## config.mk

```make
export PLATFORM = asap7
export DESIGN_NAME = seq_bin2bcd
export DESIGN_NICKNAME = d
export VERILOG_FILES = /design/src/rtl/seq_bin2bcd_pkg.sv /design/src/rtl/seq_bin2bcd_dabble.sv /design/src/rtl/seq_bin2bcd.sv
export SDC_FILE = /design/constraint.sdc
export NUM_CORES = 1
export LEC_CHECK = 0
export ABC_AREA = 1
export ABC_CLOCK_PERIOD_IN_PS = 170
export CORE_MARGIN = 1.5
export CORE_UTILIZATION = 63
export CORNER = BC
export CTS_CLUSTER_DIAMETER = 10
export DETAILED_ROUTE_END_ITERATION = 10
export DONT_BUFFER_PORTS = 1
export GPL_TIMING_DRIVEN = 0
export PLACE_DENSITY = 0.81
export SLEW_MARGIN = 15
export SYNTH_ARGS = -nofsm -noshare
export SYNTH_HDL_FRONTEND = slang
export SYNTH_SLANG_ARGS = --single-unit
```

## constraint.sdc

```tcl
# times in ps, capacitances in fF
create_clock -name sys_clk -period 170 [get_ports sys_clk]
set_input_delay 8.5 -clock sys_clk [delete_from_list [all_inputs] [get_ports sys_clk]]
set_output_delay 8.5 -clock sys_clk [all_outputs]
set_load 10 [all_outputs]
```

## src/rtl/seq_bin2bcd_pkg.sv

```systemverilog
// Shared constants and types for the sequential binary-to-BCD converter.
// Holds the default widths, the FSM state type and the bit-counter width helper.
package seq_bin2bcd_pkg;

   localparam int BIN_W_DEF  = 14;
   localparam int DIGITS_DEF = 5;

   // Counter must hold the value BIN_W itself, not just BIN_W-1.
   function automatic int cnt_width(input int bin_w);
      return $clog2(bin_w + 1);
   endfunction

   localparam int CNT_W_DEF = cnt_width(BIN_W_DEF);

   typedef enum logic [1:0] {
      ST_IDLE  = 2'd0,
      ST_SHIFT = 2'd1,
      ST_DONE  = 2'd2
   } state_e;

endpackage

```

## src/rtl/seq_bin2bcd_dabble.sv

```systemverilog
// Per-digit double-dabble adjust: a BCD digit of 5 or more gets +3 before the
// next left shift so the carry lands in the next digit.
module dabble_digit (
   input  logic [3:0] digit_i,
   output logic [3:0] digit_o
);

   assign digit_o = (digit_i >= 4'd5) ? (digit_i + 4'd3) : digit_i;

endmodule

```

## src/rtl/seq_bin2bcd.sv

```systemverilog
// Sequential shift-and-add-3 binary-to-BCD converter with registered sign and
// optional leading-zero blank mask (enabled by macro LEADING_ZERO_BLANK_EN).
//
//   state    | meaning
//   ---------+--------------------------------------------------------------
//   ST_IDLE  | waiting for start; outputs hold the last result
//   ST_SHIFT | one adjust+shift per cycle, BIN_W cycles
//   ST_DONE  | scratch holds the result; load outputs and pulse done
module seq_bin2bcd
   import seq_bin2bcd_pkg::*;
#(
   parameter int BIN_W  = BIN_W_DEF,
   parameter int DIGITS = DIGITS_DEF
) (
   input  logic                  sys_clk,
   input  logic                  rst,
   input  logic                  start,
   input  logic [BIN_W-1:0]      bin_in,
   input  logic                  sign_in,
   output logic                  busy,
   output logic                  done,
   output logic [DIGITS*4-1:0]   bcd_out,
   output logic                  sign_out,
   output logic [DIGITS-1:0]     blank_out
);

   localparam int CNT_W = cnt_width(BIN_W);
   localparam int SCR_W = DIGITS * 4;
   localparam logic [CNT_W-1:0]  CNT_LOAD  = CNT_W'(BIN_W);
   localparam logic [DIGITS-1:0] DIG0_MASK = DIGITS'(1);

`ifdef LEADING_ZERO_BLANK_EN
   localparam logic [DIGITS-1:0] BLANK_RST = ~DIG0_MASK;
`else
   localparam logic [DIGITS-1:0] BLANK_RST = '0;
`endif

   state_e              state_q, state_d;
   logic [CNT_W-1:0]    cnt_q, cnt_d;
   logic [BIN_W-1:0]    bin_q, bin_d;
   logic [SCR_W-1:0]    scr_q, scr_d;
   logic                sign_q, sign_d;
   logic [SCR_W-1:0]    bcd_q, bcd_d;
   logic                sign_out_q, sign_out_d;
   logic [DIGITS-1:0]   blank_q, blank_d;
   logic                done_q, done_d;

   logic [SCR_W-1:0]    scr_adj;
   logic [DIGITS-1:0]   blank_calc;

   for (genvar g = 0; g < DIGITS; g++) begin : g_dabble
      dabble_digit u_dabble (
         .digit_i (scr_q[g*4 +: 4]),
         .digit_o (scr_adj[g*4 +: 4])
      );
   end

`ifdef LEADING_ZERO_BLANK_EN
   // A digit is blanked only if it and every digit above it are zero.
   logic higher_zero;
   always_comb begin
      blank_calc  = '0;
      higher_zero = 1'b1;
      for (int i = DIGITS - 1; i >= 1; i--) begin
         higher_zero   = higher_zero & (scr_q[i*4 +: 4] == 4'd0);
         blank_calc[i] = higher_zero;
      end
   end
`else
   assign blank_calc = '0;
`endif

   always_comb begin
      state_d    = state_q;
      cnt_d      = cnt_q;
      bin_d      = bin_q;
      scr_d      = scr_q;
      sign_d     = sign_q;
      bcd_d      = bcd_q;
      sign_out_d = sign_out_q;
      blank_d    = blank_q;
      done_d     = 1'b0;

      case (state_q)
         ST_IDLE: begin
            if (start) begin
               bin_d   = bin_in;
               sign_d  = sign_in;
               scr_d   = '0;
               cnt_d   = CNT_LOAD;
               state_d = ST_SHIFT;
            end
         end
         ST_SHIFT: begin
            {scr_d, bin_d} = {scr_adj, bin_q} << 1;
            cnt_d          = cnt_q - 1'b1;
            if (cnt_d == '0) begin
               state_d = ST_DONE;
            end
         end
         ST_DONE: begin
            bcd_d      = scr_q;
            // A zero magnitude is never reported as negative.
            sign_out_d = sign_q & (|scr_q);
            blank_d    = blank_calc;
            done_d     = 1'b1;
            state_d    = ST_IDLE;
         end
         default: begin
            state_d = ST_IDLE;
         end
      endcase
   end

   always_ff @(posedge sys_clk) begin
      if (rst) begin
         state_q    <= ST_IDLE;
         cnt_q      <= '0;
         bin_q      <= '0;
         scr_q      <= '0;
         sign_q     <= 1'b0;
         bcd_q      <= '0;
         sign_out_q <= 1'b0;
         blank_q    <= BLANK_RST;
         done_q     <= 1'b0;
      end else begin
         state_q    <= state_d;
         cnt_q      <= cnt_d;
         bin_q      <= bin_d;
         scr_q      <= scr_d;
         sign_q     <= sign_d;
         bcd_q      <= bcd_d;
         sign_out_q <= sign_out_d;
         blank_q    <= blank_d;
         done_q     <= done_d;
      end
   end

   assign busy      = (state_q != ST_IDLE);
   assign done      = done_q;
   assign bcd_out   = bcd_q;
   assign sign_out  = sign_out_q;
   assign blank_out = blank_q;

endmodule

```

# After elaboration in Yosys (flattened, before gate mapping)
# Cells that the tools add are included.
# classes
n_addsub,6
magnitude_cmp,5
n_eq_ne,4
n_mux,15
bitwise,1
n_reduce_logical,8
# op_table
operator,n
20-bit case mux with 2 select lines,1
14-bit case mux with 2 select lines,1
4-bit by 3-bit greater-or-equal comparator with 1-bit output (second input constant),5
20-bit 2-to-1 mux,1
4-bit 2-to-1 mux,5
20-bit OR reduction,1
4-bit by 2-bit adder with 4-bit output (second input constant),4
14-bit 2-to-1 mux,1
4-bit case mux with 2 select lines,1
2-bit AND reduction,3
4-bit zero test,1
2-bit 2-to-1 mux,2
2-bit != test (second input constant),2
2-bit case mux with 2 select lines,1
2-bit nonzero test,2
4-bit by 1-bit subtractor with 4-bit output (second input constant),1
3-bit by 2-bit adder with 3-bit output (second input constant),1
3-bit 2-to-1 mux,1
2-bit by 1-bit == test with 1-bit output (second input constant),1
2-bit == test (second input constant),1
2-bit zero test,1
1-bit AND,1
1-bit 2-to-1 mux,1
# totals
reg_bits,63
in_bits,18
out_inout_bits,28
wordCells,47

# Longest topological paths before layout
# Gate-level depths: netlist of run 1.
# depth
word_depth,4
depth_mapped,8
depth_no_buf,7

# Hierarchy
# From an unflattened synthesis of run 1, not the netlist that was laid out.
# hier_totals
cells_unflattened,404
hier_area_um2,49.339
# by_module_without_submodules
mod,instances,cells_per_inst,area_each_um2,seq_area_each_um2
seq_bin2bcd,1,324,40.518,18.371
dabble_digit,5,16,1.764,0.000

# Worst setup path before layout of run 1
# OpenSTA, ideal clock, no wires.
# synth_timing
kind,register to register
start,register state_q[0]
end,register cnt_q[3]
setup_time_ps,11.1
arrival_ps,142.0
required_ps,158.9
path_slack_ps,16.8
path_stages_with_launch,8
path_buffers,0
synth_period_minus_slack_ps,153.2
path_cell_list,DFFHQNx1 > INVx3 > OAI21x1 > INVx1 > NAND3x1 > INVx1 > NAND2x1 > AOI21x1
# synth_via
elab_chain_len,3
word_cells_on_any_way,6
classes_between,2 x eq/ne; 1 x mux; 3 x reduce/logical
# synth_lines
item,line,rtl
start: declaration,seq_bin2bcd.sv:38,"state_e state_q, state_d;"
start signal: assignment,seq_bin2bcd.sv:127,state_q <= state_d;
2-bit by 1-bit == test with 1-bit output or 2-bit zero test (tied branches),seq_bin2bcd.sv:84,case (state_q)
2-bit nonzero test (no line) or 2-bit != test (tied branches),n/a,
2-bit AND reduction (no line),n/a,
end signal: assignment,seq_bin2bcd.sv:128,cnt_q <= cnt_d;
end: declaration,seq_bin2bcd.sv:39,"logic [CNT_W-1:0] cnt_q, cnt_d;"
# Parallel ways exist; a longest one is shown, timed or not.
# A chain may end at the register's enable or synchronous reset.

# Final worst setup path of run 1
# layout_timing
start,register state_q[0]
end,register bin_q[3]
# layout_via
elab_chain_len,3
word_cells_on_any_way,6
classes_between,2 x eq/ne; 1 x mux; 3 x reduce/logical
# layout_lines
item,line,rtl
2-bit by 1-bit == test with 1-bit output or 2-bit zero test (tied branches),seq_bin2bcd.sv:84,
2-bit nonzero test (no line) or 2-bit != test (tied branches),n/a,
2-bit AND reduction (no line),n/a,
end signal: assignment,seq_bin2bcd.sv:129,bin_q <= bin_d;
end: declaration,seq_bin2bcd.sv:40,"logic [BIN_W-1:0] bin_q, bin_d;"
# Parallel ways exist; a longest one is shown, timed or not.

==> out/metrics.cfg, run 1 <==
[critical_path]
worstSetupPathType=reg2reg
rrSetupSlack_ps=6
crit_family=flip-flops
critPathArrivalTime_ps=207
end_kind=register
crit_path_top_delay_cell=DFFHQNx1
cp-start-kind=register
path_max_fanout=9
max_stage_delay_ps=51
worstPathCellList=INVx3 -> NAND2x2 -> BUFx6f -> NOR2x1 -> AO21x1 -> BUFx2 -> AO22x1
path_buf_inv=3
crit_required_ps=214

[logic_synthesis]
synth_top_area_cell=DFFHQNx1
synth.avg_cell_area_sq_um=0.1239
mappedNetlistArea_sq_um=44.59
netlist.area_leader.share_pct=41.20
ys_warn_count=1
yosysMostFrequentCell=INVx1
synthDistinctLibCells=28
synth_cells=360
synth_common_cells=INVx1 (66), DFFHQNx1 (63), OA21x2 (35)
synth_seq_cells=63
async_reset_ff_share_pct=0
synthFlopType=DFFHQNx1
ys_seq_area_share_pct=41.20
synth_area_leaders=DFFHQNx1 (41%), OA21x2 (8.0%), NOR2x1 (6.7%)

[grt]
grt_use_total_pct=7.561
grt_max_degree=11
grt_pass1_vias=2886
grt_pass1_wl_mm=1.303
grt_remaining_overflow=0

[floorplanning]
initial_core_util_pct=65.76
die_w_um=11.41
core_area_sq_um=67.80
io_pins=46
dieArea_sq_um=130.2
fp-row-count=30
fp.dieH_um=11.41

[final_layout]
nets=448
synthToLayoutAreaGrowth_pct=18.34
nFillCells=317
instances_no_fill=493
drive_gt1_share_pct=36.26
stdcell_area_sq_um=52.77
diodes=0

[job]
max_cap_viol_count=0

[timing]
finalSetupTns_ps=0
fmax_mhz=6111
layout_setup_ws_ps=6.366
period_minus_slack_ps=163.6
slew_headroom_pct=76.81
clock_skew_ps=3.540
slew_viol_final=0
hold_viol_final=0
finalCritPeriodShare_pct=96.26
rsz0062_at_grt=no
tightest_slew_ps=74.20
setup_viol_count_final=0

[route]
drt_iter0_markers=42
wire_per_inst_um=1.706
drc=0
wl_um=841
num_vias=3190
vias_per_cell=6.471
dr.pass1.iters=3
antenna_left=0

[power_and_ir_drop]
ir_drop_uv=7319
powerDensity_mw_per_mm2=25530
p_leak_nw=33.58

[placed_design]
hpwl_um=563
dp_cells=424
gp_congestion=0.5349
io_buffers=0
place_ws_ps=5.794
placedInstanceArea_sq_um=46.51

[clocking]
cts_tree=done
clkTransAtPathRegs_ps=23
htree_levels=3
numCtsBuffers=9
clkLatencyLatePin_ps=45
ctsLongestPathBuffers=2
numClockSinks=63
ctsRootBufferMaster=BUFx2

[hold_path]
hold_class=in2reg

[status]
status=complete, no violations

## layout by cell type (no fill, tap or decap), types with 7 or more instances in the layout
master    instances
BUFx2            74
INVx1            66
DFFHQNx1         63
OA21x2           35
NOR2x1           34
AO21x1           30
NAND2x1          29
OAI21x1          16
AND2x2           11
AOI21x1          11
AO22x2            9
BUFx3             7
AO32x1            7
AO22x1            7
## layout make-up
cell class	instances	area, sq um	area share, %
plain buffers	22	2.085	3.951
clock buffers	14	2.070	3.924
inverters	68	3.018	5.720
multi-input cells	206	21.10	39.98
flip-flops and latches	63	18.37	34.82
well taps	60	1.750	3.316
tie cells	5	0.2187	0.4145
repair buffers	55	4.155	7.875
## power by group
| part | total (mW) | internal, mW | leakage [nW] | switching [mW] |
|---|---|---|---|---|
| Sequential | 0.611 | 0.591 | 10.3 | 0.0196 |
| Combinational | 0.225 | 0.102 | 21.5 | 0.123 |
| Clock | 0.511 | 0.312 | 1.80 | 0.199 |
## kinds of logic after synthesis
family	synth area share [%]
compound gates	28.97
xor+xnor	1.439
flops	41.20
buf+inv	11.38
other cells	0.09810
simple gates	16.91
## tightest hold or removal path, cell delays in order
cell	delay, ps
BUFx2	11
AO21x1	15
BUFx2	13
AO22x1	14
## metal layers
metal / up-vias / track usage [%] / wire length (um)
M3: 166 / 15.28 / 413
M1: 1286 / - / -
M5: 0 / 2.928 / 34
M4: 44 / 2.182 / 73
M2: 1694 / 16.37 / 319
M6: 0 / 0 / 0
M7: - / 0 / 0
## flip-flops by register name (all words and copies together) (netlist names)
signal / count
cnt_q: 4
sign_out: 1
sign_q: 1
scr_q: 20
bcd_out: 20
done: 1
bin_q: 14
state_q: 2
## repair_timing
| item | 4_1_cts | 5_1_grt |
|---|---|---|
| setup buffers | 0 | 6 |
| setup endpoints to repair | 0 | 8 |
| hold endpoints to repair | 49 | 3 |
| hold buffers | 46 | 3 |
| gates resized for setup | 0 | 1 |
## worst paths after layout
check / start / endpoint / depth (start not counted)
max: state_q[0]$_SDFFE_PP0P_ / bin_q[3]$_SDFFE_PP0P_ / 7
min: bin_in[3] / bin_q[3]$_SDFFE_PP0P_ / 4
max reg2reg: state_q[0]$_SDFFE_PP0P_ / bin_q[3]$_SDFFE_PP0P_ / 7
min reg2reg: bcd_out[12]$_SDFFE_PP0P_ / bcd_out[12]$_SDFFE_PP0P_ / 1
## stage by stage
stage          total power, mW  hold WS, ps  utilization, %
3_3_place_gp            0.8109        13.96           68.60
4_1_cts                  1.331       0.1760           76.60
5_1_grt                  1.378        2.188           77.83
2_1_floorplan           0.7959        13.70               -
6_report                 1.347        3.539           77.83
3_5_place_dp            0.8123        14.18           68.60
No activity file was read; power rests on OpenSTA's default activity.
==> inputs of run 2 (changes only) <==
--- a/config.mk
+++ b/config.mk
@@ -5,16 +5,16 @@
 export SDC_FILE = /design/constraint.sdc
 export NUM_CORES = 1
 export LEC_CHECK = 0
-export ABC_AREA = 1
 export ABC_CLOCK_PERIOD_IN_PS = 170
 export CORE_MARGIN = 1.5
-export CORE_UTILIZATION = 63
+export CORE_UTILIZATION = 49
 export CORNER = BC
 export CTS_CLUSTER_DIAMETER = 10
 export DETAILED_ROUTE_END_ITERATION = 10
 export DONT_BUFFER_PORTS = 1
 export GPL_TIMING_DRIVEN = 0
-export PLACE_DENSITY = 0.81
+export PLACE_DENSITY = 0.66
+export REMOVE_ABC_BUFFERS = 1
 export SLEW_MARGIN = 15
 export SYNTH_ARGS = -nofsm -noshare
 export SYNTH_HDL_FRONTEND = slang
==> run 2 against run 1 <==
Register-to-register slack worse by 5 ps. Sequential share of layout area rose by 0.29 points. Setup slack got worse by 4.9 ps. Non-clock buffer count fell by 11. Fmax is 2.9% lower. Synthesized cell count decreased by 0.56%. Clock skew rose by 0.27 ps. Global-route usage decreased by 0.38 points. Combinational power is 4% lower. Largest cell class unchanged. Largest power group unchanged.
==> out/metrics.cfg, run 2 <==
[timing]
setup_viol_count_final=0  ; unchanged
holdWs_ps=5.074  ; +1.535 ps
clock_skew_ps=3.806  ; +0.2658 ps
hold_viol_final=0  ; unchanged
finalCritPeriodShare_pct=99.15  ; +2.9 points
rsz0062_at_grt=yes
slew_headroom_pct=51.71  ; -25 points
finalSetupTns_ps=0  ; unchanged
slew_viol_final=0  ; unchanged
tightest_slew_ps=154.5  ; +80.32 ps
fmax_mhz=5933  ; -2.9%
period_minus_slack_ps=168.5  ; +4.915 ps

[power_and_ir_drop]
p_leak_nw=35.58  ; +6.0%
ir_drop_uv=6453  ; -12%
seqPwrFrac_pct=48.5  ; +3.2 points
p_int_mw=0.9116  ; -9.3%
clkPwrFrac_pct=34.2  ; -3.8 points
p_total_mw=1.244  ; -7.6%
p_sw_mw=0.3328  ; -2.6%
p_sw_share_pct=26.75  ; +1.4 points
p_comb_share_pct=17.3  ; +0.6 points
powerDensity_mw_per_mm2=23710  ; -7.1%

[route]
wl_um=945  ; +12%
drc=0  ; unchanged
dr.pass1.iters=3  ; unchanged
drt_iter0_markers=102  ; +140%
num_vias=3461  ; +8.5%
antenna_left=0  ; unchanged
vias_per_cell=7.121  ; +10%
wire_per_inst_um=1.944  ; +14%

[clocking]
ctsLongestPathBuffers=2  ; unchanged
ctsRootBufferMaster=BUFx2
htree_levels=3  ; unchanged
numCtsBuffers=9  ; unchanged
clkLatencyLatePin_ps=45  ; about the same
clkTransAtPathRegs_ps=24  ; about the same
cts_tree=done
numClockSinks=63  ; unchanged

[hold_path]
hold_class=in2reg

[final_layout]
register_area_sq_um=18.43  ; +0.32%
nets=432  ; -3.6%
multiInputGateArea_sq_um=21.84  ; +3.5%
nFillCells=489  ; +54%
final_common_cell=DFFHQNx1
synthToLayoutAreaGrowth_pct=18.07
drive_gt1_share_pct=39.00  ; +2.7 points
layout_common_cells=DFFHQNx1 (61), INVx1 (59), BUFx2 (58)
diodes=0  ; unchanged
stdcell_area_sq_um=52.49  ; -0.52%

[logic_synthesis]
synth_common_cells=DFFHQNx1 (63), INVx1 (61), OA211x2 (42)
synth_cells=358  ; -0.56%
synth.avg_cell_area_sq_um=0.1242  ; +0.26%
yosysMostFrequentCell=DFFHQNx1
synth_top_area_cell=DFFHQNx1
ys_warn_count=1  ; unchanged
async_reset_ff_share_pct=0  ; unchanged
mappedNetlistArea_sq_um=44.45  ; -0.30%
synth_seq_cells=63  ; unchanged
netlist.area_leader.share_pct=41.33  ; +0.12 points
synthDistinctLibCells=26  ; -7.1%
synth_area_leaders=DFFHQNx1 (41%), OA211x2 (11%), AO21x1 (8.1%)
ys_seq_area_share_pct=41.33  ; +0.12 points
synthFlopType=DFFHQNx1

[grt]
grt_use_total_pct=7.179  ; -0.38 points
grt_pass1_wl_mm=1.437  ; +10%
grt_max_degree=56  ; +45
grt_pass1_vias=2998  ; +3.9%
grt_remaining_overflow=0  ; unchanged

[floorplanning]
fp-row-count=34  ; +13%
initial_core_util_pct=50.95  ; -15 points
core_area_sq_um=87.25  ; +29%
io_pins=46  ; unchanged
dieArea_sq_um=156.9  ; +20%
die_w_um=12.52  ; +9.7%
fp.dieH_um=12.52  ; +9.7%

[critical_path]
worstSetupPathType=reg2reg
r2r_cells=6  ; -1
path_max_fanout=10  ; +1
cp-start-kind=register
crit_required_ps=208  ; -5 ps
critPathArrivalTime_ps=207  ; about the same
end_kind=register
r2r_end=scr_q[8]$_SDFFE_PP0P_
critPathLaunch=state_q[1]$_SDFFE_PP0P_
r2r_start=state_q[1]$_SDFFE_PP0P_
endpoint=scr_q[8]$_SDFFE_PP0P_
rrSetupSlack_ps=1  ; -5 ps

[placed_design]
placedInstanceArea_sq_um=44.15  ; -5.1%
io_buffers=0  ; unchanged
hpwl_um=505.9  ; -10%
gp_congestion=0.5299  ; -0.93%

[status]
status=complete, no violations

[job]
max_cap_viol_count=0  ; unchanged

## run 2: cells by family (layout without fill, tap and decap cells)
family	after synthesis	in the layout	share of synthesized area [%]
other cells	1	5	0.09839
xor+xnor	7	7	2.525
flops	63	63	41.33
buf+inv	92	143	11.74
compound gates	121	124	29.26
simple gates	74	76	15.05
## run 2: worst min path at each step
stage               from                       to  slack (ps)  cells past startpoint
detailed placement   rst  state_q[0]$_SDFFE_PP0P_           6                      1
global placement     rst  state_q[0]$_SDFFE_PP0P_           6                      1
finish               rst  state_q[0]$_SDFFE_PP0P_           5                      5
floorplan            rst  state_q[0]$_SDFFE_PP0P_           5                      1
CTS                  rst  state_q[0]$_SDFFE_PP0P_         -45                      1
global route         rst  state_q[0]$_SDFFE_PP0P_           4                      5
## run 2: stage by stage
| stage | utilization (%) | cells | setup WS [ps] |
|---|---|---|---|
| final | 60.16 | 486 | 1.451 |
| after global routing | 60.16 | 486 | -3.274 |
| after CTS | 57.89 | 468 | -7.593 |
| after detailed placement | 50.60 | 400 | -152.8 |
| after global placement | 50.60 | 400 | -150.0 |
| after floorplan | - | 332 | -102.1 |
## run 2: power by group through the flow
stage / clock network, mW / logic, mW / registers [mW]
finish: 0.425 / 0.216 / 0.604
detailed placement: 0 / 0.159 / 0.631
floorplan: 0 / 0.144 / 0.628
global route: 0.443 / 0.223 / 0.605
CTS: 0.424 / 0.196 / 0.604
global placement: 0 / 0.158 / 0.631
## run 2: what timing repair did
item	4_1_cts	5_1_grt
setup endpoints to repair	64	41
endpoints found under the hold margin	31	17
cloned	4	1
gates resized for setup	13	7
setup buffers	9	8
pin swaps	3	1
hold buffers	40	9
## run 2: worst max-delay path: stages, from the launching register on
cell and delay, ps:
DFFHQNx3 61, BUFx3 23, BUFx3 17, OAI21x1 7, BUFx6f 19, AO32x1 18, BUFx2 14
## run 2: routing by layer
| metal | up-vias | track usage [%] | routed length (um) |
|---|---|---|---|
| M1 | 1344 | - | - |
| M2 | 1850 | 16.10 | 364 |
| M3 | 237 | 14.08 | 450 |
| M4 | 30 | 2.773 | 104 |
| M5 | 0 | 2.080 | 26 |
| M6 | 0 | 0 | 0 |
| M7 | - | 0 | 0 |
## run 2: final cells by class
cell class / count / share of cell area [%]
multi-input combinational: 207 / 41.61
inverter: 62 / 5.389
clock buffer: 14 / 3.028
tie: 5 / 0.4167
timing repair buffer: 66 / 10.53
sequential: 63 / 35.11
clock inverter: 1 / 0.1389
tap: 68 / 3.778
==> inputs of run 3 (changes only) <==
--- a/config.mk
+++ b/config.mk
@@ -5,6 +5,7 @@
 export SDC_FILE = /design/constraint.sdc
 export NUM_CORES = 1
 export LEC_CHECK = 0
+export ABC_AREA = 1
 export ABC_CLOCK_PERIOD_IN_PS = 170
 export CORE_MARGIN = 1.5
 export CORE_UTILIZATION = 49
==> run 3 against run 2 <==
Setup slack better by 1.7 ps. Fmax up 1.0%. Wire length fell by 6.3%. Utilization down 0.65 points. Cell count grew 1.0%. Critical path type unchanged. Largest power group unchanged.
==> out/metrics.cfg, run 3 (synthesis gave the netlist of run 1 again) <==
[power_and_ir_drop]
powerDensity_mw_per_mm2=24060  ; +1.5%
p_leak_nw=32.46  ; -8.8%
ir_drop_uv=6527  ; +1.1%
p_total_mw=1.249  ; +0.36%

[route]
vias_per_cell=6.354  ; -11%
dr.pass1.iters=2  ; -1
drt_iter0_markers=67  ; -34%
wl_m3_um=414  ; -8.0%
m2_length_um=362  ; -0.55%
antenna_left=0  ; unchanged
num_vias=3120  ; -9.9%
wl_um=885  ; -6.3%
dr_wl_m4_um=78  ; -25%
wire_per_inst_um=1.802  ; -7.3%
drc=0  ; unchanged

[final_layout]
final_common_cell=INVx1
nets=436  ; +0.93%
stdcell_area_sq_um=51.92  ; -1.1%
diodes=0  ; unchanged
synthToLayoutAreaGrowth_pct=16.45
drive_gt1_share_pct=35.46  ; -3.5 points
instances_no_fill=491  ; +1.0%
layout_common_cells=INVx1 (63), DFFHQNx1 (62), BUFx2 (61)

[clocking]
ctsLongestPathBuffers=2  ; unchanged
cts_tree=done
numCtsBuffers=9  ; unchanged
ctsRootBufferMaster=BUFx2
numClockSinks=63  ; unchanged
clkLatencyLatePin_ps=46  ; about the same
htree_levels=3  ; unchanged
clkTransAtPathRegs_ps=25  ; about the same

[critical_path]
r2r_cells=4  ; -2
r2r_start=state_q[0]$_SDFFE_PP0P_
cp-start-kind=register
crit_required_ps=213  ; +5 ps
end_kind=register
critPathArrivalTime_ps=210  ; +4 ps
rrSetupSlack_ps=3  ; +2 ps
worstSetupPathType=reg2reg
r2r_end=bin_q[10]$_SDFFE_PP0P_
path_max_fanout=13  ; +3

[timing]
finalSetupTns_ps=0  ; unchanged
setup_viol_count_final=0  ; unchanged
tightest_slew_ps=140.4  ; -14.14 ps
fmax_mhz=5993  ; +1.0%
hold_viol_final=0  ; unchanged
rsz0062_at_grt=yes
clock_skew_ps=4.489  ; +0.6833 ps
slew_viol_final=0  ; unchanged
finalCritPeriodShare_pct=98.16  ; -0.99 points
period_minus_slack_ps=166.9  ; -1.675 ps
holdWs_ps=3.757  ; -1.318 ps
slew_headroom_pct=56.13  ; +4.4 points

[floorplanning]
fp-row-count=34  ; unchanged
core_area_sq_um=87.25  ; unchanged
io_pins=46  ; unchanged
die_w_um=12.54  ; +0.11%
dieArea_sq_um=157.2  ; +0.22%
initial_core_util_pct=51.10  ; +0.15 points
fp.dieH_um=12.54  ; +0.11%

[hold_path]
hp-start=start
hold-path-endpoint=cnt_q[3]$_SDFFE_PP0P_
hold_depth=4  ; -1
hold_class=in2reg

[placed_design]
hpwl_um=507  ; +0.22%
dp_cells=410  ; +2.5%
placedInstanceArea_sq_um=44.69  ; +1.2%
io_buffers=0  ; unchanged
gp_congestion=0.4906  ; -7.4%

[grt]
grt_pass1_vias=2919  ; -2.6%
grt_remaining_overflow=0  ; unchanged
grt_pass1_wl_mm=1.409  ; -1.9%
grt_max_degree=25  ; -55%
grt_use_total_pct=7.177  ; about the same

[status]
status=complete, no violations

[job]
max_cap_viol_count=0  ; unchanged

## run 3: cell count changes in the layout (fill, tap and decap cells not counted), moves of 9 or more
cell     delta
OA21x2     +24
OA211x2    -40
AO22x2      +9
AND3x1     -13
NOR2x1     +32
OAI21x1    +10
AO21x1     -11
AOI21x1    +11
## run 3: per-stage QoR
step | setup WS, ps | util, %
4_1_cts | 1.674 | 58.81
6_report | 3.126 | 59.51
3_5_place_dp | -95.23 | 51.22
2_1_floorplan | -52.00 | -
5_1_grt | -3.247 | 59.51
3_3_place_gp | -93.45 | 51.22
## run 3: worst max-delay path by stage
stage	from	to	slack, ps	cells past startpoint
CTS	state_q[0]$_SDFFE_PP0P_	cnt_q[3]$_SDFFE_PP0P_	2	7
finish	state_q[0]$_SDFFE_PP0P_	bin_q[10]$_SDFFE_PP0P_	3	4
global placement	state_q[1]$_SDFFE_PP0P_	sign_out$_SDFFE_PP0P_	-93	4
floorplan	state_q[1]$_SDFFE_PP0P_	sign_out$_SDFFE_PP0P_	-52	4
global route	state_q[0]$_SDFFE_PP0P_	bin_q[6]$_SDFFE_PP0P_	-3	4
detailed placement	state_q[1]$_SDFFE_PP0P_	sign_out$_SDFFE_PP0P_	-95	4
## run 3: worst max-delay path: stages (launching register included)
cell	delay [ps]
DFFHQNx1	47
INVx3	15
OAI21x1	29
NOR2x1	39
AO22x2	30
## run 3: power by group
part | switching, mW | internal, mW | total, mW
Combinational | 0.127 | 0.0903 | 0.217
Clock | 0.202 | 0.220 | 0.422
Sequential | 0.0185 | 0.591 | 0.610
## run 3: per-layer routing
metal	part of all wire (%)	global-route usage, %
M7	0	0
M6	0	0
M5	3.4	2.187
M4	8.8	2.825
M3	47	14.14
M2	41	15.86
## run 3: repair_timing
item                                    in CTS  in global routing
gates cloned                                 4                  1
pin swaps                                    4                  1
gates resized for setup                      6                 10
endpoints found under the hold margin       45                  1
setup buffers                                8                  2
endpoints found under the setup margin      49                 18
hold buffers                                49                  1
## run 3: cell type report
cell class              instances  area [sq um]
tie cells                       5        0.2187
fillers                       470         35.33
well taps                      68         1.983
inverters                      68         3.120
clock inverters                 1       0.07290
clock buffers                  15         1.618
repair buffers                 60         4.724
flip-flops and latches         63         18.39
multi-input cells             211         21.80
